This run uses the ASAP7 PDK with modified .lib files. The gates' delay, capacitance and power values were changed, so the results differ from those of the original ASAP7. The other PDK files (.lef, .gds, wire RC) are unchanged.

## config.mk

```make
export PLATFORM = asap7
export DESIGN_NAME = mdu_seq
export DESIGN_NICKNAME = d
export VERILOG_FILES = /design/src/rtl/mdu_pkg.sv /design/src/rtl/mdu_sign_fix.sv /design/src/rtl/mdu_seq.sv
export SDC_FILE = /design/constraint.sdc
export NUM_CORES = 1
export LEC_CHECK = 0
export ABC_AREA = 1
export BUFFER_PORTS_ARGS = -buffer_cell BUFx3_ASAP7_75t_R
export CELL_PAD_IN_SITES_DETAIL_PLACEMENT = 0
export CELL_PAD_IN_SITES_GLOBAL_PLACEMENT = 1
export CORE_UTILIZATION = 49
export CORNER = TC
export CTS_CLUSTER_DIAMETER = 10
export DETAILED_ROUTE_END_ITERATION = 10
export GPL_TIMING_DRIVEN = 1
export PLACE_DENSITY = 0.89
export SLEW_MARGIN = 20
export SYNTH_ARGS = -nofsm -noshare
export SYNTH_HDL_FRONTEND = slang
export SYNTH_HIERARCHICAL = 1
export SYNTH_MINIMUM_KEEP_SIZE = 0
export SYNTH_SLANG_ARGS = --single-unit
export TC_NLDM_LIB_FILES = /design/modified/asap7sc7p5t_AO_RVT_TT_nldm_211120.lib /design/modified/asap7sc7p5t_INVBUF_RVT_TT_nldm_220122.lib /design/modified/asap7sc7p5t_OA_RVT_TT_nldm_211120.lib /design/modified/asap7sc7p5t_SIMPLE_RVT_TT_nldm_211120.lib /design/modified/asap7sc7p5t_SEQ_RVT_TT_nldm_220123.lib
export TNS_END_PERCENT = 5
```

## constraint.sdc

```tcl
# times in ps, capacitances in fF
create_clock -name clk -period 1710 [get_ports clk]
set_input_delay 342 -clock clk [delete_from_list [all_inputs] [get_ports clk]]
set_output_delay 342 -clock clk [all_outputs]
set_load 1 [all_outputs]
```

## src/rtl/mdu_pkg.sv

```systemverilog
// Shared definitions for the multi-cycle multiply/divide unit: op encodings,
// sequencer states and the default operand width.
package mdu_pkg;

  localparam int unsigned MDU_WIDTH = 32;

  typedef enum logic [1:0] {
    OP_MULT  = 2'b00,
    OP_MULTU = 2'b01,
    OP_DIV   = 2'b10,
    OP_DIVU  = 2'b11
  } mdu_op_e;

  typedef enum logic [2:0] {
    IDLE = 3'd0,
    RUN  = 3'd1,
    FIX  = 3'd2,
    ZDIV = 3'd3,
    DONE = 3'd4
  } mdu_state_e;

endpackage

```

## src/rtl/mdu_sign_fix.sv

```systemverilog
// Conditional two's-complement negate, used both for operand magnitudes and
// for sign correction of the final product, quotient and remainder.
module mdu_sign_fix #(
  parameter int unsigned WIDTH = 32
) (
  input  logic             i_neg,
  input  logic [WIDTH-1:0] i_val,
  output logic [WIDTH-1:0] o_val
);

  always_comb begin
    o_val = i_val;
    if (i_neg) begin
      o_val = (~i_val) + WIDTH'(1);
    end
  end

endmodule

```

## src/rtl/mdu_seq.sv

```systemverilog
// MIPS MDU sequencer: iterative shift-add multiply and restoring divide
// writing HI/LO. Build option MDU_EARLY_OUT_EN ends a multiply once the
// remaining multiplier is zero.
module mdu_seq
  import mdu_pkg::*;
#(
  parameter int unsigned WIDTH = MDU_WIDTH
) (
  input  logic             clk,
  input  logic             reset,
  input  logic             start,
  input  logic [1:0]       op,
  input  logic [WIDTH-1:0] S,
  input  logic [WIDTH-1:0] T,
  output logic             busy,
  output logic             done,
  output logic             div_by_zero,
  output logic [WIDTH-1:0] Y_hi,
  output logic [WIDTH-1:0] Y_lo
);

  localparam int unsigned CntW = $clog2(WIDTH) + 1;
  localparam logic [CntW-1:0] CntLast = CntW'(WIDTH - 1);

  mdu_state_e r_state, w_state_next;

  logic               r_is_div;
  logic               r_s_sign;
  logic               r_t_sign;
  logic [CntW-1:0]    r_cnt;
  logic [2*WIDTH-1:0] r_acc;
  logic [2*WIDTH-1:0] r_mcand;
  // Multiplier during MULT; dividend shifting out / quotient shifting in during DIV.
  logic [WIDTH-1:0]   r_mplier;
  logic [WIDTH-1:0]   r_rem;
  logic [WIDTH-1:0]   r_y_hi;
  logic [WIDTH-1:0]   r_y_lo;
  logic               r_dbz;

  logic               w_op_signed;
  logic               w_op_div;
  logic               w_t_zero;
  logic               w_s_neg;
  logic               w_t_neg;
  logic [WIDTH-1:0]   w_s_mag;
  logic [WIDTH-1:0]   w_t_mag;
  logic [2*WIDTH-1:0] w_acc_add;
  logic [WIDTH-1:0]   w_mplier_shift;
  logic [WIDTH:0]     w_rem_shift;
  logic [WIDTH:0]     w_div_ext;
  logic               w_rem_ge;
  logic [WIDTH-1:0]   w_rem_sub;
  logic [WIDTH-1:0]   w_dvd_shift;
  logic               w_early;
  logic               w_run_last;
  logic [2*WIDTH-1:0] w_prod_fix;
  logic [WIDTH-1:0]   w_quo_fix;
  logic [WIDTH-1:0]   w_rem_fix;

  assign w_op_signed = (op == OP_MULT) || (op == OP_DIV);
  assign w_op_div    = op[1];
  assign w_t_zero    = (T == '0);
  assign w_s_neg     = w_op_signed & S[WIDTH-1];
  assign w_t_neg     = w_op_signed & T[WIDTH-1];

  mdu_sign_fix #(.WIDTH(WIDTH)) u_mag_s (.i_neg(w_s_neg), .i_val(S), .o_val(w_s_mag));
  mdu_sign_fix #(.WIDTH(WIDTH)) u_mag_t (.i_neg(w_t_neg), .i_val(T), .o_val(w_t_mag));

  assign w_acc_add      = r_mplier[0] ? (r_acc + r_mcand) : r_acc;
  assign w_mplier_shift = r_mplier >> 1;

  // Restoring divide step: the extra top bit keeps the shifted-out carry for the compare.
  assign w_rem_shift = {r_rem, r_mplier[WIDTH-1]};
  assign w_div_ext   = {1'b0, r_mcand[WIDTH-1:0]};
  assign w_rem_ge    = (w_rem_shift >= w_div_ext);
  assign w_rem_sub   = w_rem_ge ? WIDTH'(w_rem_shift - w_div_ext) : w_rem_shift[WIDTH-1:0];
  assign w_dvd_shift = {r_mplier[WIDTH-2:0], w_rem_ge};

`ifdef MDU_EARLY_OUT_EN
  assign w_early = ~r_is_div & (w_mplier_shift == '0);
`else
  assign w_early = 1'b0;
`endif

  assign w_run_last = (r_cnt == CntLast) | w_early;

  mdu_sign_fix #(.WIDTH(2*WIDTH)) u_fix_prod (
    .i_neg(r_s_sign ^ r_t_sign),
    .i_val(r_acc),
    .o_val(w_prod_fix)
  );
  mdu_sign_fix #(.WIDTH(WIDTH)) u_fix_quo (
    .i_neg(r_s_sign ^ r_t_sign),
    .i_val(r_mplier),
    .o_val(w_quo_fix)
  );
  mdu_sign_fix #(.WIDTH(WIDTH)) u_fix_rem (
    .i_neg(r_s_sign),
    .i_val(r_rem),
    .o_val(w_rem_fix)
  );

  always_ff @(posedge clk or posedge reset) begin
    if (reset) begin
      r_state <= IDLE;
    end else begin
      r_state <= w_state_next;
    end
  end

  always_comb begin
    w_state_next = r_state;
    unique case (r_state)
      IDLE: begin
        if (start) begin
          w_state_next = (w_op_div && w_t_zero) ? ZDIV : RUN;
        end
      end
      RUN:     if (w_run_last) w_state_next = FIX;
      FIX:     w_state_next = DONE;
      ZDIV:    w_state_next = DONE;
      DONE:    w_state_next = IDLE;
      default: w_state_next = IDLE;
    endcase
  end

  always_ff @(posedge clk or posedge reset) begin
    if (reset) begin
      r_is_div <= 1'b0;
      r_s_sign <= 1'b0;
      r_t_sign <= 1'b0;
      r_cnt    <= '0;
      r_acc    <= '0;
      r_mcand  <= '0;
      r_mplier <= '0;
      r_rem    <= '0;
      r_y_hi   <= '0;
      r_y_lo   <= '0;
      r_dbz    <= 1'b0;
    end else begin
      case (r_state)
        IDLE: begin
          if (start) begin
            r_is_div <= w_op_div;
            r_s_sign <= w_s_neg;
            r_t_sign <= w_t_neg;
            r_cnt    <= '0;
            r_acc    <= '0;
            r_rem    <= '0;
            if (w_op_div) begin
              // Divide by zero keeps raw S so HI can return it unmodified.
              r_mplier <= w_t_zero ? S : w_s_mag;
              r_mcand  <= {{WIDTH{1'b0}}, w_t_mag};
            end else begin
              r_mplier <= w_t_mag;
              r_mcand  <= {{WIDTH{1'b0}}, w_s_mag};
            end
          end
        end
        RUN: begin
          r_cnt <= r_cnt + CntW'(1);
          if (r_is_div) begin
            r_rem    <= w_rem_sub;
            r_mplier <= w_dvd_shift;
          end else begin
            r_acc    <= w_acc_add;
            r_mcand  <= r_mcand << 1;
            r_mplier <= w_mplier_shift;
          end
        end
        FIX: begin
          r_y_hi <= r_is_div ? w_rem_fix : w_prod_fix[2*WIDTH-1:WIDTH];
          r_y_lo <= r_is_div ? w_quo_fix : w_prod_fix[WIDTH-1:0];
        end
        ZDIV: begin
          r_y_hi <= r_mplier;
          r_y_lo <= '1;
          r_dbz  <= 1'b1;
        end
        DONE:    r_dbz <= 1'b0;
        default: r_dbz <= 1'b0;
      endcase
    end
  end

  assign busy        = (r_state != IDLE);
  assign done        = (r_state == DONE);
  assign div_by_zero = r_dbz;
  assign Y_hi        = r_y_hi;
  assign Y_lo        = r_y_lo;

endmodule

```

## asap7_excerpts/config.mk

```make
# Excerpt of asap7/config.mk
# A value set with ?= is a default, which the design's own settings replace.
export DONT_USE_CELLS          = *x1p*_ASAP7* *xp*_ASAP7*
export DONT_USE_CELLS          += SDF* ICG*
export MIN_ROUTING_LAYER       ?= M2
export MIN_CLK_ROUTING_LAYER   ?= M4
export MAX_ROUTING_LAYER       ?= M7
```

## asap7_excerpts/tech.lef

```lef
# Excerpt of asap7/lef/asap7_tech_1x_201209.lef
LAYER M1
  TYPE ROUTING ;
  DIRECTION VERTICAL ;
  PITCH 0.036 ;
  WIDTH 0.018 ;
END M1
LAYER M2
  TYPE ROUTING ;
  DIRECTION HORIZONTAL ;
  WIDTH 0.018 ;
  PITCH 0.045 0.036 ;
END M2
LAYER M3
  TYPE ROUTING ;
  DIRECTION VERTICAL ;
  PITCH 0.036 ;
  WIDTH 0.018 ;
END M3
LAYER M4
  TYPE ROUTING ;
  DIRECTION HORIZONTAL ;
  PITCH 0.048 ;
  WIDTH 0.024 ;
END M4
LAYER M5
  TYPE ROUTING ;
  DIRECTION VERTICAL ;
  PITCH 0.048 ;
  WIDTH 0.024 ;
END M5
LAYER M6
  TYPE ROUTING ;
  DIRECTION HORIZONTAL ;
  PITCH 0.064 ;
  WIDTH 0.032 ;
END M6
LAYER M7
  TYPE ROUTING ;
  DIRECTION VERTICAL ;
  PITCH 0.064 ;
  WIDTH 0.032 ;
  TYPE ROUTING ;
  DIRECTION VERTICAL ;
END M7
# Excerpt of asap7/lef/asap7sc7p5t_28_R_1x_220121a.lef
SITE asap7sc7p5t
  CLASS CORE ;
  SIZE 0.054 BY 0.270 ;
END asap7sc7p5t
```

## asap7_excerpts/setRC.tcl

```tcl
# Excerpt of asap7/setRC.tcl
# kohm/um and fF/um, for estimates until the routed wires are extracted.
set_layer_rc -layer M2 -resistance 4.62311E-02 -capacitance 1.84542E-01
set_layer_rc -layer M3 -resistance 3.63251E-02 -capacitance 1.53955E-01
set_layer_rc -layer M4 -resistance 2.03083E-02 -capacitance 1.89434E-01
set_layer_rc -layer M5 -resistance 1.93005E-02 -capacitance 1.71593E-01
set_layer_rc -layer M6 -resistance 1.18619E-02 -capacitance 1.76146E-01
set_layer_rc -layer M7 -resistance 1.25311E-02 -capacitance 1.47030E-01
set_wire_rc -signal -resistance 3.23151E-02 -capacitance 1.73323E-01
set_wire_rc -clock -resistance 5.13971E-02 -capacitance 1.44549E-01
```

## asap7_excerpts/modified/cells.lib

```liberty
/* Modified .lib (not the original ASAP7 values) */
/* Excerpt of the modified library that the flow read. Cells: for some kinds of gate, the type with
   the most instances after synthesis of run 1. It also covers part of the worst setup path after
   synthesis of run 1. Delay tables are given for some arcs of that path, cut to the rows and
   columns near its slews and loads. Of an arc's conditions, only those that set its delay on the
   path are kept. Further tables are examples, with their first few index points only. All files
   have the units and conditions of the first. Other cells, attributes and tables are omitted. */
/* /design/modified/asap7sc7p5t_AO_RVT_TT_nldm_211120.lib (modified) */
library (asap7sc7p5t_AO_RVT_TT_nldm_211120) {
  delay_model : table_lookup;
  capacitive_load_unit (1,ff);
  leakage_power_unit : "1pW";
  time_unit : "1ps";
  voltage_unit : "1V";
  input_threshold_pct_fall : 50;
  input_threshold_pct_rise : 50;
  nom_voltage : 0.7;
  output_threshold_pct_fall : 50;
  output_threshold_pct_rise : 50;
  slew_lower_threshold_pct_fall : 10;
  slew_lower_threshold_pct_rise : 10;
  slew_upper_threshold_pct_fall : 90;
  slew_upper_threshold_pct_rise : 90;
  lu_table_template (delay_template_7x7_x1) {
    variable_1 : input_net_transition;
    variable_2 : total_output_net_capacitance;
  }
  power_lut_template (power_template_7x7_x1) {
    variable_1 : input_transition_time;
    variable_2 : total_output_net_capacitance;
  }
  cell (AOI21x1_ASAP7_75t_R) {
    area : 0.11664;
    leakage_power () {
      value : 85.0625;
    }
    pin (Y) {
      direction : output;
      function : "(!A1 * !B) + (!A2 * !B)";
      timing () {
        related_pin : "B";
        timing_sense : negative_unate;
        timing_type : combinational;
        when : "(A1 * !A2)";
        cell_rise (delay_template_7x7_x1) {
          index_1 ("10, 20, 40, 80");
          index_2 ("0.36, 0.72, 1.44, 2.88");
          values ( \
            "9.37728, 10.6962, 13.3772, 18.5747", \
            "11.9002, 13.5413, 16.31, 21.448", \
            "15.3222, 17.4447, 21.196, 27.3791", \
            "19.7516, 22.6579, 27.6492, 35.9791" \
          );
        }
      }
      internal_power () {
        related_pin : "B";
        when : "(!A1 * !A2)";
        rise_power (power_template_7x7_x1) {
          index_1 ("5, 10");
          index_2 ("0.36, 0.72, 1.44");
          values ( \
            "0.395705, 0.401862, 0.409375", \
            "0.386743, 0.394401, 0.401329" \
          );
        }
      }
    }
    pin (A1) {
      direction : input;
      capacitance : 1.09027;
      rise_capacitance : 1.07685;
      fall_capacitance : 1.09027;
    }
    pin (A2) {
      direction : input;
      capacitance : 0.944023;
      rise_capacitance : 0.944023;
      fall_capacitance : 0.943216;
    }
    pin (B) {
      direction : input;
      capacitance : 1.11168;
      rise_capacitance : 1.11168;
      fall_capacitance : 1.10975;
    }
  }
}
/* /design/modified/asap7sc7p5t_INVBUF_RVT_TT_nldm_220122.lib (modified) */
library (asap7sc7p5t_INVBUF_RVT_TT_nldm_211120) {
  lu_table_template (delay_template_7x7_x1) {
    variable_1 : input_net_transition;
    variable_2 : total_output_net_capacitance;
  }
  cell (BUFx2_ASAP7_75t_R) {
    area : 0.0729;
    leakage_power () {
      value : 87.3126;
    }
    pin (Y) {
      direction : output;
      function : "A";
    }
    pin (A) {
      direction : input;
      capacitance : 0.528936;
      rise_capacitance : 0.528936;
      fall_capacitance : 0.528888;
    }
  }
  cell (BUFx3_ASAP7_75t_R) {
    area : 0.08748;
    pin (Y) {
      direction : output;
      function : "A";
      timing () {
        related_pin : "A";
        timing_sense : positive_unate;
        timing_type : combinational;
        cell_fall (delay_template_7x7_x1) {
          index_1 ("10, 20");
          index_2 ("2.88, 5.76, 11.52");
          values ( \
            "16.2475, 19.2156, 24.487", \
            "19.1468, 22.0985, 27.2361" \
          );
        }
      }
    }
    pin (A) {
      direction : input;
      capacitance : 0.623294;
      rise_capacitance : 0.623294;
      fall_capacitance : 0.62327;
    }
  }
  cell (INVx1_ASAP7_75t_R) {
    area : 0.04374;
    leakage_power () {
      value : 51.6704;
    }
    pin (Y) {
      direction : output;
      function : "!A";
    }
    pin (A) {
      direction : input;
      capacitance : 0.570334;
      rise_capacitance : 0.570334;
      fall_capacitance : 0.570075;
    }
  }
  cell (INVx4_ASAP7_75t_R) {
    area : 0.08748;
    pin (Y) {
      direction : output;
      function : "!A";
      timing () {
        related_pin : "A";
        timing_sense : negative_unate;
        timing_type : combinational;
        cell_fall (delay_template_7x7_x1) {
          index_1 ("5, 10, 20, 40");
          index_2 ("2.88, 5.76");
          values ( \
            "7.33281, 10.3783", \
            "9.39, 12.6076", \
            "12.303, 16.5876", \
            "16.1133, 22.1044" \
          );
        }
      }
    }
    pin (A) {
      direction : input;
      capacitance : 2.14953;
      rise_capacitance : 2.14921;
      fall_capacitance : 2.14953;
    }
  }
}
/* /design/modified/asap7sc7p5t_OA_RVT_TT_nldm_211120.lib (modified) */
library (asap7sc7p5t_OA_RVT_TT_nldm_211120) {
  lu_table_template (delay_template_7x7_x1) {
    variable_1 : input_net_transition;
    variable_2 : total_output_net_capacitance;
  }
  cell (OA211x2_ASAP7_75t_R) {
    area : 0.11664;
    pin (Y) {
      direction : output;
      function : "(A1 * B * C) + (A2 * B * C)";
      timing () {
        related_pin : "A2";
        timing_sense : positive_unate;
        timing_type : combinational;
        cell_fall (delay_template_7x7_x1) {
          index_1 ("5, 10");
          index_2 ("1.44, 2.88");
          values ( \
            "34.398, 38.7257", \
            "35.8468, 40.1617" \
          );
        }
      }
    }
    pin (A1) {
      direction : input;
      capacitance : 0.42464;
      rise_capacitance : 0.420317;
      fall_capacitance : 0.42464;
    }
    pin (A2) {
      direction : input;
      capacitance : 0.44971;
      rise_capacitance : 0.449486;
      fall_capacitance : 0.44971;
    }
    pin (B) {
      direction : input;
      capacitance : 0.342616;
      rise_capacitance : 0.342616;
      fall_capacitance : 0.337168;
    }
    pin (C) {
      direction : input;
      capacitance : 0.351875;
      rise_capacitance : 0.351875;
      fall_capacitance : 0.344395;
    }
  }
  cell (OAI21x1_ASAP7_75t_R) {
    area : 0.11664;
    leakage_power () {
      value : 81.2493;
    }
    pin (Y) {
      direction : output;
      function : "(!A1 * !A2) + (!B)";
    }
    pin (A1) {
      direction : input;
      capacitance : 0.967788;
      rise_capacitance : 0.967788;
      fall_capacitance : 0.954434;
    }
    pin (A2) {
      direction : input;
      capacitance : 0.828672;
      rise_capacitance : 0.828672;
      fall_capacitance : 0.828607;
    }
    pin (B) {
      direction : input;
      capacitance : 1.0881;
      rise_capacitance : 1.08624;
      fall_capacitance : 1.0881;
    }
  }
}
/* /design/modified/asap7sc7p5t_SIMPLE_RVT_TT_nldm_211120.lib (modified) */
library (asap7sc7p5t_SIMPLE_RVT_TT_nldm_211120) {
  lu_table_template (delay_template_7x7_x1) {
    variable_1 : input_net_transition;
    variable_2 : total_output_net_capacitance;
  }
  power_lut_template (power_template_7x7_x1) {
    variable_1 : input_transition_time;
    variable_2 : total_output_net_capacitance;
  }
  cell (AND2x2_ASAP7_75t_R) {
    area : 0.08748;
    leakage_power () {
      value : 103.352;
    }
    pin (Y) {
      direction : output;
      function : "(A * B)";
      timing () {
        related_pin : "B";
        timing_sense : positive_unate;
        timing_type : combinational;
        cell_fall (delay_template_7x7_x1) {
          index_1 ("5, 10");
          index_2 ("1.44, 2.88");
          values ( \
            "13.8755, 16.1345", \
            "15.1095, 17.3809" \
          );
        }
      }
      internal_power () {
        related_pin : "B";
        rise_power (power_template_7x7_x1) {
          index_1 ("5, 10");
          index_2 ("1.44, 2.88, 5.76");
          values ( \
            "0.215369, 0.22512, 0.235103", \
            "0.211209, 0.220853, 0.231065" \
          );
        }
      }
    }
    pin (A) {
      direction : input;
      capacitance : 0.536492;
      rise_capacitance : 0.536492;
      fall_capacitance : 0.521814;
    }
    pin (B) {
      direction : input;
      capacitance : 0.584217;
      rise_capacitance : 0.583888;
      fall_capacitance : 0.584217;
    }
  }
  cell (MAJx2_ASAP7_75t_R) {
    area : 0.13122;
    leakage_power () {
      value : 202.54;
    }
    pin (Y) {
      direction : output;
      function : "(A * B) + (A * C) + (B * C)";
      timing () {
        related_pin : "A";
        timing_sense : positive_unate;
        timing_type : combinational;
        cell_rise (delay_template_7x7_x1) {
          index_1 ("5, 10");
          index_2 ("1.44, 2.88, 5.76");
          values ( \
            "24.2052, 28.5004, 35.7932", \
            "25.8529, 30.1395, 37.432" \
          );
        }
      }
    }
    pin (A) {
      direction : input;
      capacitance : 0.729094;
      rise_capacitance : 0.72865;
      fall_capacitance : 0.729094;
    }
    pin (B) {
      direction : input;
      capacitance : 1.37581;
      rise_capacitance : 1.3649;
      fall_capacitance : 1.37581;
    }
    pin (C) {
      direction : input;
      capacitance : 1.16999;
      rise_capacitance : 1.16999;
      fall_capacitance : 1.16898;
    }
  }
  cell (NAND2x1_ASAP7_75t_R) {
    area : 0.08748;
    leakage_power () {
      value : 53.8289;
    }
    pin (Y) {
      direction : output;
      function : "(!A) + (!B)";
      timing () {
        related_pin : "A";
        timing_sense : negative_unate;
        timing_type : combinational;
        cell_rise (delay_template_7x7_x1) {
          index_1 ("5, 10");
          index_2 ("0.72, 1.44");
          values ( \
            "12.9714, 16.6766", \
            "15.1156, 18.9425" \
          );
        }
      }
    }
    pin (A) {
      direction : input;
      capacitance : 0.851557;
      rise_capacitance : 0.851557;
      fall_capacitance : 0.820415;
    }
    pin (B) {
      direction : input;
      capacitance : 0.851685;
      rise_capacitance : 0.850405;
      fall_capacitance : 0.851685;
    }
  }
  cell (NOR2x1_ASAP7_75t_R) {
    area : 0.08748;
    leakage_power () {
      value : 81.2422;
    }
    pin (Y) {
      direction : output;
      function : "(!A * !B)";
      timing () {
        related_pin : "B";
        timing_sense : negative_unate;
        timing_type : combinational;
        cell_fall (delay_template_7x7_x1) {
          index_1 ("5, 10, 20");
          index_2 ("2.88, 5.76, 11.52");
          values ( \
            "13.3824, 21.9099, 38.9333", \
            "14.9648, 23.4586, 40.5261", \
            "18.079, 26.6621, 43.6972" \
          );
        }
      }
    }
    pin (A) {
      direction : input;
      capacitance : 1.22166;
      rise_capacitance : 1.17577;
      fall_capacitance : 1.22166;
    }
    pin (B) {
      direction : input;
      capacitance : 1.24096;
      rise_capacitance : 1.24096;
      fall_capacitance : 1.23795;
    }
  }
  cell (OR2x2_ASAP7_75t_R) {
    area : 0.08748;
    pin (Y) {
      direction : output;
      function : "(A) + (B)";
      timing () {
        related_pin : "B";
        timing_sense : positive_unate;
        timing_type : combinational;
        cell_fall (delay_template_7x7_x1) {
          index_1 ("5, 10, 20");
          index_2 ("1.44, 2.88");
          values ( \
            "17.9648, 20.6823", \
            "19.038, 21.7428", \
            "21.5841, 24.2894" \
          );
        }
      }
    }
    pin (A) {
      direction : input;
      capacitance : 0.57259;
      rise_capacitance : 0.559868;
      fall_capacitance : 0.57259;
    }
    pin (B) {
      direction : input;
      capacitance : 0.588463;
      rise_capacitance : 0.588463;
      fall_capacitance : 0.587102;
    }
  }
  cell (OR3x1_ASAP7_75t_R) {
    area : 0.08748;
    leakage_power () {
      value : 52.3568;
    }
    pin (Y) {
      direction : output;
      function : "(A) + (B) + (C)";
    }
    pin (A) {
      direction : input;
      capacitance : 0.668405;
      rise_capacitance : 0.668405;
      fall_capacitance : 0.666036;
    }
    pin (B) {
      direction : input;
      capacitance : 0.62496;
      rise_capacitance : 0.61217;
      fall_capacitance : 0.62496;
    }
    pin (C) {
      direction : input;
      capacitance : 0.625283;
      rise_capacitance : 0.611299;
      fall_capacitance : 0.625283;
    }
  }
  cell (TIEHIx1_ASAP7_75t_R) {
    area : 0.04374;
    leakage_power () {
      value : 0.920675;
    }
    pin (H) {
      direction : output;
      function : "1";
    }
  }
  cell (XOR2x2_ASAP7_75t_R) {
    area : 0.16038;
    leakage_power () {
      value : 256.046;
    }
    pin (Y) {
      direction : output;
      function : "(A * !B) + (!A * B)";
      timing () {
        related_pin : "A";
        timing_sense : positive_unate;
        timing_type : combinational;
        when : "!B";
        cell_rise (delay_template_7x7_x1) {
          index_1 ("5, 10");
          index_2 ("1.44, 2.88");
          values ( \
            "24.4132, 28.5535", \
            "25.6916, 29.8292" \
          );
        }
      }
    }
    pin (A) {
      direction : input;
      capacitance : 0.966879;
      rise_capacitance : 0.881104;
      fall_capacitance : 0.966879;
    }
    pin (B) {
      direction : input;
      capacitance : 1.02063;
      rise_capacitance : 1.02063;
      fall_capacitance : 1.01255;
    }
  }
}
/* /design/modified/asap7sc7p5t_SEQ_RVT_TT_nldm_220123.lib (modified) */
library (asap7sc7p5t_SEQ_RVT_TT_nldm_220123) {
  lu_table_template (delay_template_7x7) {
    variable_1 : input_net_transition;
    variable_2 : total_output_net_capacitance;
  }
  power_lut_template (passive_power_template_7x1) {
    variable_1 : input_transition_time;
  }
  cell (DFFASRHQNx1_ASAP7_75t_R) {
    area : 0.37908;
    leakage_power () {
      value : 337.609;
    }
    pin (QN) {
      direction : output;
      function : "IQN";
      timing () {
        related_pin : "CLK";
        timing_sense : non_unate;
        timing_type : rising_edge;
        cell_rise (delay_template_7x7) {
          index_1 ("5, 10, 20");
          index_2 ("0.72, 1.44, 2.88");
          values ( \
            "37.4388, 41.225, 47.4512", \
            "38.6978, 42.4828, 48.7132", \
            "41.1473, 44.9449, 51.1685" \
          );
        }
      }
    }
    pin (CLK) {
      direction : input;
      capacitance : 0.486044;
      rise_capacitance : 0.486044;
      fall_capacitance : 0.484151;
      internal_power () {
        when : "(!D * !RESETN * !SETN * !QN)";
        rise_power (passive_power_template_7x1) {
          index_1 ("5, 10");
          values ( \
            "0.429893, 0.425214" \
          );
        }
      }
    }
    pin (D) {
      direction : input;
      capacitance : 0.589763;
      rise_capacitance : 0.589763;
      fall_capacitance : 0.586693;
    }
    pin (RESETN) {
      direction : input;
      capacitance : 0.776779;
      rise_capacitance : 0.776779;
      fall_capacitance : 0.77419;
    }
    pin (SETN) {
      direction : input;
      capacitance : 1.13342;
      rise_capacitance : 1.1311;
      fall_capacitance : 1.13342;
    }
    ff (IQN,IQNN) {
      clear : "!SETN";
      clocked_on : "CLK";
      next_state : "!D";
      preset : "!RESETN";
    }
  }
}
```

# results with the modified .lib
== Word level (Yosys, flattened, before mapping) ==
Index checks and enable logic that the tools add are counted.
W data, S select, Z words.
Word-level totals
  bits of input ports: 69
  output and inout port bits: 67
  word-level logic and storage cells: 89
  register bits after elaboration: 269
  bits in writable memories: 0
  latch bits: 0
  bits in read-only memories: 0
  memories kept: 0
Operators by class
  multiply operators: 0
  add/sub/neg operators: 8
  divide/modulo/power cells: 0
  $lt $le $gt $ge: 1
  muxes and demuxes: 33
  bitwise logic cells: 8
  equality and inequality tests: 11
  shift operators: 0
  reduce and logical (&&, ||, !) cells: 16
Operators by type and width (count)
  $mux W32: 14
  $mux W64: 6
  $pmux W32 S2: 4
  $pmux W64 S2: 2
  $add A32 B1 Y32 const B: 4
  $not A32 Y32: 4
  $add A64 B1 Y64 const B: 1
  $add A64 B64 Y64: 1
  $not A64 Y64: 1
  $ge A33 B32 Y1: 1
  $logic_not A32 Y1: 1
  $sub A32 B32 Y32: 1
  $pmux W6 S2: 1
  $ne A2 B2 Y1 const B: 5
  $pmux W3 S3: 1
  $add A6 B1 Y6 const B: 1
  $eq A3 B2 Y1 const B: 2
  $eq A6 B5 Y1 const B: 1
  $mux W3: 2
  $mux W6: 1
  $reduce_and A2 Y1: 3
  $reduce_and A3 Y1: 2
  $reduce_and A4 Y1: 1
  $reduce_bool A2 Y1: 2
  other kinds (14): 15

== Longest topological paths before layout ==
Gate-level depths: netlist of run 1.
  word-level depth: 8
  depth in mapped cells: 14
  depth with buffers taken out: 12

== By module ==
Netlist of run 1, hierarchy kept.
Modules (own cells, without submodules)
  mdu_seq: sequential area each 101.973 um2, cells each 2949, area each 352.544 um2, times used 1
  mdu_sign_fix (u_fix_quo ...): sequential area each 0.000 um2, cells each 194, area each 19.085 um2, times used 4
  mdu_sign_fix (u_fix_prod): sequential area each 0.000 um2, cells each 426, area each 41.538 um2, times used 1

== Least setup slack after synthesis of run 1 ==
Ideal clock, no wire load.
  kind: in2reg
  start: input port op[0]
  end: register r_mcand[29]
  setup time: 6.1 ps
  arrival time: 572.2 ps
  buffers on the path: 1
  cell stages on the path: 12
  required time: 1703.9 ps
  setup slack: 1131.7 ps
  path through: INVx1 -> AND2x2 -> INVx4 -> BUFx3 -> AOI21x1 -> NOR2x1 -> AND3x1 -> OR2x2 -> AND2x2 -> AO21x1 -> OA211x2 -> AO21x1
On the way
  word-level cells in the longest chain between the ends: 7
  elaborated cells on any way between the ends: 10
  classes of those cells: 1 x eq/ne; 5 x mux; 2 x bitwise; 2 x reduce/logical
RTL lines
  from (decl): line mdu_seq.sv:12  | input logic [1:0] op,
  $eq A2 B2 Y1 or $logic_not A2 Y1 (tied branches): line mdu_seq.sv:60  | assign w_op_signed = (op == OP_MULT) || (op == OP_DIV);
  $logic_or A1 B1 Y1 (*): line mdu_seq.sv:60
  $and A1 B1 Y1 (*): line mdu_seq.sv:64  | assign w_t_neg = w_op_signed & T[WIDTH-1];
  via w_t_neg: line mdu_seq.sv:44  | logic w_t_neg;
  $mux W32 (*): line mdu_sign_fix.sv:13  | if (i_neg) begin
  via w_t_mag[29]: line mdu_seq.sv:46  | logic [WIDTH-1:0] w_t_mag;
  $mux W32 (*): line mdu_seq.sv:150  | if (w_op_div) begin
  $mux W64 (*): line mdu_seq.sv:143  | if (start) begin
  $pmux W64 S2 (*): line mdu_seq.sv:141  | case (r_state)
  to (signal assigned): line mdu_seq.sv:153  | r_mcand <= {{WIDTH{1'b0}}, w_t_mag};
  to (signal assigned): line mdu_seq.sv:156  | r_mcand <= {{WIDTH{1'b0}}, w_s_mag};
  to (signal assigned): line mdu_seq.sv:167  | r_mcand <= r_mcand << 1;
  to (decl): line mdu_seq.sv:32  | logic [2*WIDTH-1:0] r_mcand;
Mark *: on every way through the listed nets, which the timed path passes. The rest lies on a longest branch. The select of a mux whose other input is x is not followed.
A chain may end at the register's enable or synchronous reset.

== Final worst setup path of run 1 ==
  start: register r_is_div
  end: register r_rem[21]
On the way
  word-level cells in the longest chain between the ends: 2
RTL lines
  from (decl): line mdu_seq.sv:27  | logic r_is_div;
  from (signal assigned): line mdu_seq.sv:144  | r_is_div <= w_op_div;
  $ne A2 B2 Y1 (no source line)
  $reduce_and A3 Y1 (no source line)
  to (signal assigned): line mdu_seq.sv:163  | r_rem <= w_rem_sub;
  to (decl): line mdu_seq.sv:35  | logic [WIDTH-1:0] r_rem;
Every way passes these cells.

== Use of the excerpt's cells after synthesis of run 1 ==
Instances and area
  AND2x2: count 745, area 65.173 um2
  INVx1: count 522, area 22.832 um2
  NOR2x1: count 450, area 39.366 um2
  AOI21x1: count 395, area 46.073 um2
  DFFASRHQNx1: count 269, area 101.973 um2
  OAI21x1: count 260, area 30.326 um2
  NAND2x1: count 176, area 15.396 um2
  BUFx2: count 123, area 8.967 um2
  XOR2x2: count 92, area 14.755 um2
  OR3x1: count 69, area 6.036 um2
  OR2x2: count 49, area 4.287 um2
  OA211x2: count 43, area 5.016 um2
  MAJx2: count 41, area 5.380 um2
  BUFx3: count 23, area 2.012 um2
  INVx4: count 6, area 0.525 um2
  TIEHIx1: count 1, area 0.044 um2
  other types (34): count 887, area 102.264 um2
  all cells: count 4151, area 470.424 um2

== Slew, load and delay along the worst setup path after synthesis of run 1 ==
Ideal clock, no wire load.
Start of the path
  kind: in2reg
  arrival at the input port: 342.0 ps
Arcs
  INVx1: timing arc A->Y, edge in and out fall->rise, input transition 0.0 ps, fanout 2, load 1.17 fF, arc delay 8.8 ps
  AND2x2: timing arc B->Y, edge in and out rise->rise, input transition 15.0 ps, fanout 4, load 4.87 fF, arc delay 22.3 ps
  INVx4: timing arc A->Y, edge in and out rise->fall, input transition 19.2 ps, fanout 6, load 4.46 fF, arc delay 14.4 ps
  BUFx3: timing arc A->Y, edge in and out fall->fall, input transition 15.5 ps, fanout 10, load 11.43 fF, arc delay 25.9 ps
  AOI21x1: timing arc B->Y, edge in and out fall->rise, input transition 23.6 ps, fanout 1, load 1.24 fF, arc delay 16.4 ps
  NOR2x1: timing arc B->Y, edge in and out rise->fall, input transition 19.3 ps, fanout 5, load 4.88 fF, arc delay 23.8 ps
  AND3x1: timing arc B->Y, edge in and out fall->fall, input transition 36.0 ps, fanout 1, load 0.59 fF, arc delay 17.0 ps
  OR2x2: timing arc B->Y, edge in and out fall->fall, input transition 6.0 ps, fanout 2, load 1.09 fF, arc delay 17.5 ps
  AND2x2: timing arc B->Y, edge in and out fall->fall, input transition 7.9 ps, fanout 1, load 0.56 fF, arc delay 13.2 ps
  AO21x1: timing arc B->Y, edge in and out fall->fall, input transition 5.3 ps, fanout 1, load 0.45 fF, arc delay 18.0 ps
  OA211x2: timing arc A2->Y, edge in and out fall->fall, input transition 7.5 ps, fanout 1, load 0.56 fF, arc delay 32.5 ps
  AO21x1: timing arc B->Y, edge in and out fall->fall, input transition 13.7 ps, fanout 1, load 0.59 fF, arc delay 20.4 ps
At the end point
  arrival time: 572.2 ps
  required time: 1703.9 ps
  setup slack: 1131.7 ps

# results with the modified .lib
==> out/results.tsv, run 1 <==
metric	value	unit
Post-Route Skew	12.9	ps
standard cell with the maximum stage delay on the critical path	INVx1	
share of Yosys cell area claimed by the top area cell type	21.7	%
share of flip-flops with an asynchronous set or reset after synthesis	100	%
hold-fix buffer count after cts	0	
number of nets in the finished design	4511	
CP endpoint kind	register	
count of TritonRoute iterations in the first routing pass	6	
classification of the worst setup path	reg2reg	
worst-case setup slack after placement	1042	ps
wire per inst	2.81	microns
final worst path period need	637	ps
residual antenna-violating net count after detailed routing	0	
final hold viol count	0	
Critical Path, Cell by Cell	BUFx3 > INVx2 > BUFx3 > AND3x1 > INVx1 > AO21x1 > OAI21x1	
worst hold path type	reg2reg	
pin count of the biggest net entering global routing	87	
number of clock sinks	269	
iteration-0 DRC count of the detailed router	749	
number of library cell types mapped by synthesis	50	
combined area of all synthesized cells	470	sq um
wire length of the first global-routing pass	19.3	mm
top library cells by usage in the layout, fill and taps aside	AND2x2, INVx1, NOR2x1	
TritonCTS clock tree	built	
std cell rows	114	
dominant synthesized flop cell	DFFASRHQNx1	
share of the cycle needed by the critical path after routing	37.2	%
total setup violations reported at the end of the flow	0	
ports placed on the boundary	136	
Hold Path Depth	1	
Synth Instances	4151	
dominant cell type by count on the critical path	BUFx3	
overall die area	1090	sq um
commonest non-fill, non-tap cell in the layout	AND2x2	
Horiz. Die Dim	33.0	microns
clock tree root driver cell	BUFx8	
antenna fix cells	0	
total DRC errors in the routed layout	0	
global-route total usage across every layer	14.4	%
Max Buffers Root-to-Sink	3	
setup TNS	0	ps
RSZ-0062 raised after global routing	false	
vias in the first global route	32300	
cell class contributing the biggest share of worst-path delay	buffers and inverters	
fmax	1.57	GHz
buffering stage count on the worst path with inverters included	4	
Post-Synthesis Mean Instance Area	0.113	sq um
number of pins with negative max-slew slack in the final report	0	
largest voltage drop on the vdd net	0.00216	V
CP Data Required Time	1766	ps
number of gates resized after CTS	0	
crit path launch type	register	
slowest stage delay, CP	159	ps
Yosys warnings	37	
Final WS setup	1073	ps
share of cells above drive strength 1	30.9	%
DP HPWL	10.9	mm
clock-pin slew on the worst setup and hold paths	16	ps
final-layout fill cell count	5371	
headroom to the max-slew limit	22.3	%
top fanout value on the critical path	66	
per-cell via count in the routed design	7.94	
core outline area	952	sq um
final global-route overflow total	0	
transition time of the tightest slew-check pin	249	ps
status	finished, final reports clean	
placed cell areas	492	sq um
arrival time at the worst endpoint	692	ps
critical path depth in cells	7	
placer's final routability congestion estimate	0.659	
number of vias after detailed routing	37700	
number of buffers inserted during clock tree synthesis	22	
leakage power summed over all cells	0.318	uW
number of buffers inserted to repair setup after CTS	0	
sum of routed wire length over all layers	13.3	mm
H-tree levels	1	
part of the Yosys area used for sequential elements	21.7	%
maximum capacitance violations	0	
Worst-Skew Late Latency	79	ps
count of input and output buffers	135	
Initial Utilization	49.4	%
layout-stage area growth over the synthesis result	7.00	%
cell count of the worst reg-to-reg path	7	
biggest area contributors in the synthesized netlist	DFFASRHQNx1, AND2x2, AOI21x1	
final std cell area, no fill	503	sq um
Pwr per Cell Area	4580	nW/um^2
synthesis-stage register bit count	269	
cell type contributing the most total cell area after synthesis	DFFASRHQNx1	
die boundary height	33.0	microns
==> cell families after synthesis <==
| group | count (synthesis) | synth area share, % |
|---|---|---|
| AOI/OAI and AO/OA | 1251 | 30.4 |
| xor gates and xnor gates | 181 | 6.29 |
| adders and majority gates | 43 | 1.23 |
| buffers and inverters | 722 | 8.18 |
| DFF | 269 | 21.7 |
| other | 1 | 0.00930 |
| and+or+nand+nor | 1684 | 32.2 |
==> worst reg2reg max path, stage delays in order (launching register included) <==
cell and delay (ps):
DFFASRHQNx1 41, BUFx3 32, INVx2 119, BUFx3 63, AND3x1 129, INVx1 160
AO21x1 61, OAI21x1 15
==> layer usage <==
layer | global-route usage (%) | wire length, microns | up-vias
M4 | 4.20 | 1940 | 160
M6 | 0 | 13 | 0
M2 | 34.8 | 4710 | 21000
M7 | 0 | 0 | -
M1 | - | - | 13900
M5 | 1.78 | 232 | 12
M3 | 29.4 | 6410 | 2674
==> through the flow <==
stage | utilization (%) | total power, uW | cells | hold WS (ps)
CTS | 52.8 | 2290 | 4741 | 42.9
global placement | 51.6 | 2080 | 4699 | 42.2
detailed placement | 51.6 | 2090 | 4701 | 43.4
floorplan | - | 1880 | 4419 | 41.2
finish | 52.9 | 2310 | 4742 | 42.9
global route | 52.9 | 2360 | 4742 | 43.7
==> area by class of cell <==
type	count	area (sq um)	share of cell area, %
Inverter	561	25.6	5.09
Multi-Input combinational cell	3159	330	65.5
Clock inverter	17	4.43	0.881
Timing Repair Buffer	158	14.4	2.86
Tie cell	269	11.8	2.34
Sequential cell	269	102	20.3
Clock buffer	23	6.94	1.38
Tap cell	286	8.34	1.66
==> final timing paths <==
check	end	slack, ps	start
max	r_rem[21]$_DFFE_PP0P_	1073	r_is_div$_DFFE_PP0P_
min in group asynchronous	div_by_zero$_DFFE_PP0N_	304	reset
max reg2reg	r_rem[21]$_DFFE_PP0P_	1073	r_is_div$_DFFE_PP0P_
min	r_cnt[5]$_DFFE_PP0P_	43	r_cnt[5]$_DFFE_PP0P_
max in group asynchronous	r_mcand[46]$_DFFE_PP0P_	1178	reset
min reg2reg	r_cnt[5]$_DFFE_PP0P_	43	r_cnt[5]$_DFFE_PP0P_
==> flip-flops by register name, summed over array words and instances, names as in the netlist, 3 cells and up <==
register / cells
r_acc: 64
r_mcand: 64
Y_hi: 32
Y_lo: 32
r_mplier: 32
r_rem: 32
r_cnt: 6
r_state: 3
==> cell usage after synthesis, types with 23 or more instances <==
cell,instances
INVx1,522
OA21x2,43
NOR2x1,450
XNOR2x2,52
OR2x2,49
XNOR2x1,31
OA211x2,43
AND2x2,745
OR3x1,69
OA22x2,32
OAI21x1,260
AO22x1,33
NAND2x1,176
MAJx2,41
BUFx3,23
AOI221x1,30
DFFASRHQNx1,269
AOI21x1,395
XOR2x2,92
BUFx2,123
AO221x1,32
INVx2,23
AOI22x1,34
AO21x1,315
AND3x1,110
==> where the power goes <==
part	leakage, uW	internal, uW	switching, uW
clock	0.0111	103	97.2
combinational	0.256	800	827
sequential	0.0512	399	80.5
Note: power is estimated with default switching activity, not from simulation.
==> run 2: changes to the inputs <==
--- a/config.mk
+++ b/config.mk
@@ -9,12 +9,12 @@
 export BUFFER_PORTS_ARGS = -buffer_cell BUFx3_ASAP7_75t_R
 export CELL_PAD_IN_SITES_DETAIL_PLACEMENT = 0
 export CELL_PAD_IN_SITES_GLOBAL_PLACEMENT = 1
-export CORE_UTILIZATION = 49
+export CORE_UTILIZATION = 45
 export CORNER = TC
 export CTS_CLUSTER_DIAMETER = 10
 export DETAILED_ROUTE_END_ITERATION = 10
 export GPL_TIMING_DRIVEN = 1
-export PLACE_DENSITY = 0.89
+export PLACE_DENSITY = 0.87
 export SLEW_MARGIN = 20
 export SYNTH_ARGS = -nofsm -noshare
 export SYNTH_HDL_FRONTEND = slang
==> constraint.sdc (replaced) <==
# times in ps, capacitances in fF
create_clock -name clk -period 562 [get_ports clk]
set_input_delay 112.4 -clock clk [delete_from_list [all_inputs] [get_ports clk]]
set_output_delay 112.4 -clock clk [all_outputs]
set_load 1 [all_outputs]
# results with the modified .lib
==> run 2 against run 1 <==
Compared with the run above: critical path depth up 4; clock-buffer cell count grew 4; worst setup slack got worse by 930 ps; design area up 0.63%; combinational power grew to 3.1 times the previous value; critical endpoint is now r_rem[16]$_DFFE_PP0P_; clock power rose to 3.4 times the previous value; power grew to 3.1 times the previous value; first-iteration DRC count grew 13%; die area is 8.3% higher.
==> out/results.tsv, run 2 (synthesized netlist as in run 1, its figures left out) <==
metric	value	unit
fmax	2.36	GHz
arrival time at the worst endpoint	481	ps
iteration-0 DRC count of the detailed router	850	
per-cell via count in the routed design	7.91	
leakage power summed over all cells	0.321	uW
share of the cycle needed by the critical path after routing	75.4	%
number of pins with negative max-slew slack in the final report	0	
share of cells above drive strength 1	31.2	%
worst hold path type	reg2reg	
TritonCTS clock tree	built	
count of input and output buffers	135	
Pwr per Cell Area	14000	nW/um^2
clock tree root driver cell	BUFx8	
standard cell with the maximum stage delay on the critical path	AND2x2	
largest voltage drop on the vdd net	0.00657	V
Post-Route Skew	11.5	ps
vias in the first global route	32300	
final worst path period need	423	ps
DP HPWL	11.0	mm
Worst-Skew Late Latency	80	ps
placer's final routability congestion estimate	0.651	
top fanout value on the critical path	38	
total DRC errors in the routed layout	0	
wire length of the first global-routing pass	19.5	mm
RSZ-0062 raised after global routing	false	
status	finished, final reports clean	
layout-stage area growth over the synthesis result	7.68	%
number of buffers inserted during clock tree synthesis	24	
Horiz. Die Dim	34.3	microns
Max Buffers Root-to-Sink	3	
leading registers by flop count	r_acc x64, r_mcand x64	
hold-fix buffer count after cts	0	
setup TNS	0	ps
final global-route overflow total	0	
Final WS setup	139	ps
Initial Utilization	45.3	%
global-route total usage across every layer	13.3	%
number of gates resized after CTS	0	
slowest stage delay, CP	70	ps
commonest non-fill, non-tap cell in the layout	AND2x2	
number of clock sinks	269	
maximum capacitance violations	0	
die boundary height	34.3	microns
cell class contributing the biggest share of worst-path delay	simple AND/OR/NAND/NOR gates	
H-tree levels	1	
classification of the worst setup path	reg2reg	
CP Data Required Time	619	ps
wire per inst	2.83	microns
overall die area	1180	sq um
core outline area	1040	sq um
std cell rows	119	
total setup violations reported at the end of the flow	0	
buffering stage count on the worst path with inverters included	1	
sum of routed wire length over all layers	13.5	mm
clock-pin slew on the worst setup and hold paths	15	ps
final-layout fill cell count	5609	
crit path launch type	register	
Critical Path, Cell by Cell	XNOR2x2 > AND2x2 > AND2x2 > AND2x2 > NAND2x1 > OAI21x1 > AOI21x1 > BUFx3 > AND2x2 > NOR2x1 > OAI21x1	
CP endpoint kind	register	
number of nets in the finished design	4525	
residual antenna-violating net count after detailed routing	0	
worst-case setup slack after placement	136	ps
number of buffers inserted to repair setup after CTS	0	
ports placed on the boundary	136	
dominant cell type by count on the critical path	AND2x2	
top library cells by usage in the layout, fill and taps aside	AND2x2, INVx1, NOR2x1	
antenna fix cells	0	
transition time of the tightest slew-check pin	262	ps
number of vias after detailed routing	37800	
final hold viol count	0	
pin count of the biggest net entering global routing	90	
count of TritonRoute iterations in the first routing pass	4	
headroom to the max-slew limit	18.2	%
## run 2: area by class of cell
| class | count | area, sq um | area share [%] |
|---|---|---|---|
| Multi-Input combinational cell | 3159 | 330 | 65.1 |
| Sequential cell | 269 | 102 | 20.1 |
| Inverter | 561 | 25.7 | 5.07 |
| Timing Repair Buffer | 170 | 15.5 | 3.06 |
| Tie cell | 269 | 11.8 | 2.32 |
| Tap cell | 298 | 8.69 | 1.72 |
| Clock buffer | 27 | 7.93 | 1.57 |
| Clock inverter | 17 | 5.06 | 0.999 |
## run 2: routing by layer
layer  global-route usage, %  wire, microns  up-vias
M7                         0              0        -
M6                         0              7        0
M5                      1.95            277        4
M4                      4.35           1910      190
M3                      26.7           6410     2707
M2                      32.0           4890    21000
M1                         -              -    13900
## run 2: stage by stage
step / hold slack [ps] / instances / utilization [%] / power (uW) / area, sq um
2_1_floorplan: 41.2 / 4419 / - / 5720 / 482
3_3_place_gp: 42.1 / 4725 / 47.5 / 6360 / 493
3_5_place_dp: 42.7 / 4725 / 47.5 / 6380 / 493
4_1_cts: 42.3 / 4769 / 48.8 / 7050 / 506
5_1_grt: 42.4 / 4770 / 48.8 / 7290 / 507
6_report: 42.1 / 4770 / 48.8 / 7100 / 507
## run 2: final timing paths
check,startpoint,to,slack (ps),cells after the start
max,r_mcand[16]$_DFFE_PP0P_,r_rem[16]$_DFFE_PP0P_,139,11
min,r_cnt[5]$_DFFE_PP0P_,r_cnt[5]$_DFFE_PP0P_,42,1
max reg2reg,r_mcand[16]$_DFFE_PP0P_,r_rem[16]$_DFFE_PP0P_,139,11
min reg2reg,r_cnt[5]$_DFFE_PP0P_,r_cnt[5]$_DFFE_PP0P_,42,1
max in group asynchronous,reset,r_mcand[39]$_DFFE_PP0P_,339,4
min in group asynchronous,reset,r_state[2]$_DFFE_PP0P_,46,2
## run 2: where the power goes
group	internal, uW	leakage (uW)	total (uW)	switching, uW
sequential	1210	0.0512	1450	240
clock	357	0.0127	670	312
combinational	2430	0.257	4980	2550
==> run 3: changes to the inputs <==
--- a/config.mk
+++ b/config.mk
@@ -5,16 +5,16 @@
 export SDC_FILE = /design/constraint.sdc
 export NUM_CORES = 1
 export LEC_CHECK = 0
-export ABC_AREA = 1
+export ABC_AREA = 0
 export BUFFER_PORTS_ARGS = -buffer_cell BUFx3_ASAP7_75t_R
 export CELL_PAD_IN_SITES_DETAIL_PLACEMENT = 0
 export CELL_PAD_IN_SITES_GLOBAL_PLACEMENT = 1
-export CORE_UTILIZATION = 45
+export CORE_UTILIZATION = 49
 export CORNER = TC
 export CTS_CLUSTER_DIAMETER = 10
 export DETAILED_ROUTE_END_ITERATION = 10
 export GPL_TIMING_DRIVEN = 1
-export PLACE_DENSITY = 0.87
+export PLACE_DENSITY = 0.88
 export SLEW_MARGIN = 20
 export SYNTH_ARGS = -nofsm -noshare
 export SYNTH_HDL_FRONTEND = slang
==> constraint.sdc (replaced) <==
# times in ps, capacitances in fF
create_clock -name clk -period 415 [get_ports clk]
set_input_delay 83 -clock clk [delete_from_list [all_inputs] [get_ports clk]]
set_output_delay 83 -clock clk [all_outputs]
set_load 1 [all_outputs]
# results with the modified .lib
==> run 3 against run 2 <==
Compared with the run above: die area fell by 12%; worst setup slack got worse by 130 ps; global-route usage rose by 1.4 points; critical path depth rose by 1; final cell count fell by 10%; wire length fell by 2.0%; flip-flop and latch count did not move; core utilization rose by 5.4 points; largest power group unchanged.
==> out/results.tsv, run 3 <==
metric	value	unit
status	finished, final reports clean	
CP endpoint kind	register	
Worst-Skew Late Latency	78	ps
part of the Yosys area used for sequential elements	22.7	%
headroom to the max-slew limit	24.6	%
number of library cell types mapped by synthesis	50	
M3 wirelength from detailed routing	6.73	mm
Max Buffers Root-to-Sink	3	
biggest area contributors in the synthesized netlist	DFFASRHQNx1, XOR2x2, XNOR2x2	
ports placed on the boundary	136	
share of the cycle needed by the critical path after routing	98.4	%
commonest non-fill, non-tap cell in the layout	BUFx3	
final hold viol count	0	
Yosys warnings	37	
routed length on M2	4.43	mm
Initial Utilization	49.5	%
setup TNS	0	ps
clock tree root driver cell	BUFx8	
number of standard cells in the layout, taps in and fillers out	4273	
leading registers by flop count	r_acc x64, r_mcand x64	
wire length of the first global-routing pass	19.1	mm
xor/xnor share of the synthesized area	13.5	%
CP Data Required Time	486	ps
worst hold path type	in2async	
number of nets in the finished design	4049	
Horiz. Die Dim	32.2	microns
routed length on M4	1.76	mm
transition time of the tightest slew-check pin	241	ps
number of clock sinks	269	
top fanout value on the critical path	5	
final std cell area, no fill	490	sq um
wire per inst	3.10	microns
final worst path period need	408	ps
arrival time at the worst endpoint	480	ps
iteration-0 DRC count of the detailed router	1064	
dominant combinational cell family by area after synthesis	compound AO/OA/AOI/OAI gates	
cell type contributing the most total cell area after synthesis	DFFASRHQNx1	
die boundary height	32.2	microns
pin count of the biggest net entering global routing	131	
per-cell via count in the routed design	8.79	
overall die area	1040	sq um
FF-to-FF Start	r_mcand[0]$_DFFE_PP0P_	
layout-stage area growth over the synthesis result	9.42	%
antenna fix cells	0	
final global-route overflow total	0	
TritonCTS clock tree	built	
number of buffers inserted during clock tree synthesis	23	
sum of routed wire length over all layers	13.2	mm
H-tree levels	1	
top library cells by usage in the layout, fill and taps aside	BUFx3, INVx1, DFFASRHQNx1, TIEHIx1, AO21x1	
clock-pin slew on the worst setup and hold paths	13	ps
std cell rows	111	
placed cell areas	478	sq um
count of TritonRoute iterations in the first routing pass	5	
number of vias after detailed routing	37600	
arithmetic-cell share of the synthesized area counting full adders, half adders and majority gates	1.41	%
share of Yosys cell area claimed by the top area cell type	22.7	%
total DRC errors in the routed layout	0	
count of input and output buffers	135	
share of flip-flops with an asynchronous set or reset after synthesis	100	%
crit path launch type	register	
Synth Instances	3604	
placer's final routability congestion estimate	0.640	
Critical Path Start	r_mcand[0]$_DFFE_PP0P_	
maximum capacitance violations	0	
residual antenna-violating net count after detailed routing	0	
leading post-synthesis cells by instance count	INVx1, DFFASRHQNx1, AO21x1, NAND2x1, OA21x2	
Pwr per Cell Area	23500	nW/um^2
final-layout fill cell count	4857	
RSZ-0062 raised after global routing	false	
most used standard cell by instance count after synthesis	INVx1	
total setup violations reported at the end of the flow	0	
fraction of the mapped netlist area in simple logic gates	24.2	%
number of pins with negative max-slew slack in the final report	0	
global-route total usage across every layer	14.7	%
leakage power summed over all cells	0.297	uW
Post-Synthesis Mean Instance Area	0.124	sq um
combined area of all synthesized cells	448	sq um
Post-Route Skew	10.8	ps
vias in the first global route	31600	
core outline area	905	sq um
fmax	2.45	GHz
classification of the worst setup path	reg2reg	
share of the synthesized area in compound gates (AO/OA/AOI/OAI)	30.0	%
Final Core Density	54.2	%
placed instance count	4226	
dominant synthesized flop cell	DFFASRHQNx1	
synthesis-stage register bit count	269	
share of cells above drive strength 1	41.2	%
DP HPWL	10.5	mm
largest voltage drop on the vdd net	0.0110	V
==> run 3: changes by cell type in the layout (fill, tap and decap cells not counted), moves of 88 or more <==
cell	delta
BUFx3	+172
OA21x2	+191
OA211x2	+135
NOR2x1	-411
OR4x1	+137
XOR2x2	+88
AOI21x1	-359
INVx1	-194
OR3x1	+97
XNOR2x2	+113
OR2x2	+103
AND2x2	-564
OAI21x1	-129
==> run 3: worst paths after layout <==
check / cells past startpoint / to / slack, ps
max: 12 / r_acc[58]$_DFFE_PP0P_ / 7
min: 2 / r_mcand[62]$_DFFE_PP0P_ / 25
max reg2reg: 12 / r_acc[58]$_DFFE_PP0P_ / 7
min reg2reg: 1 / Y_lo[30]$_DFFE_PP0P_ / 42
max in group asynchronous: 3 / r_rem[27]$_DFFE_PP0P_ / 286
min in group clk: 2 / r_mcand[0]$_DFFE_PP0P_ / 38
==> run 3: where the power goes <==
part,leakage [uW],switching (uW),internal (uW)
Clock,0.0112,386,463
Combinational,0.233,3840,4520
Sequential,0.0528,436,1860
==> run 3: metal layers <==
layer | track usage (%) | share of wire, % | vias to the layer above
M7 | 0 | 0 | -
M6 | 0 | 0 | 0
M5 | 2.31 | 2.3 | 2
M4 | 2.87 | 13 | 249
M3 | 31.5 | 51 | 3078
M2 | 34.7 | 33 | 21000
M1 | - | - | 13300
==> run 3: critical path, stage by stage (launching register included) <==
cell and delay, ps:
DFFASRHQNx1 58, NOR2x1 21, FAx1 36, OA21x2 33, OAI22x1 24, AO21x1 32, AOI221x1 23, OA222x2 48
NAND2x1 18, BUFx3 19, AO21x1 23, OA211x2 43, OR3x1 23
==> run 3: cell type report <==
cell class,count,area (sq um),share of cell area [%]
multi-input combinational,2722,310,63.1
sequential,269,102,20.8
timing repair buffer,354,32.0,6.52
inverter,339,15.3,3.11
tie,269,11.8,2.40
tap,278,8.11,1.65
clock buffer,27,8.05,1.64
clock inverter,15,3.65,0.743
==> run 3: cells by family (layout without fill, tap and decap cells) <==
kind of cell / count (synthesis) / after routing
simple gates: 1168 / 1168
compound gates: 1132 / 1132
buf+inv: 612 / 735
xor+xnor: 375 / 375
flops: 269 / 269
fa+ha+maj: 47 / 47
other cells: 1 / 269
==> run 3: stage by stage <==
step / hold WS, ps / setup slack (ps) / total power [uW]
detailed placement: 42.7 / 8.91 / 10500
global route: 25.2 / 2.89 / 11800
global placement: 42.4 / 13.7 / 10500
CTS: 29.7 / 3.96 / 11400
floorplan: 41.0 / 1.00 / 9380
finish: 25.4 / 6.50 / 11500
==> run 3: timing repair <==
action | CTS | global route
gates resized for setup | 0 | 0
setup buffers | 0 | 5
hold buffers | 0 | 0
endpoints found under the setup margin | 0 | 5
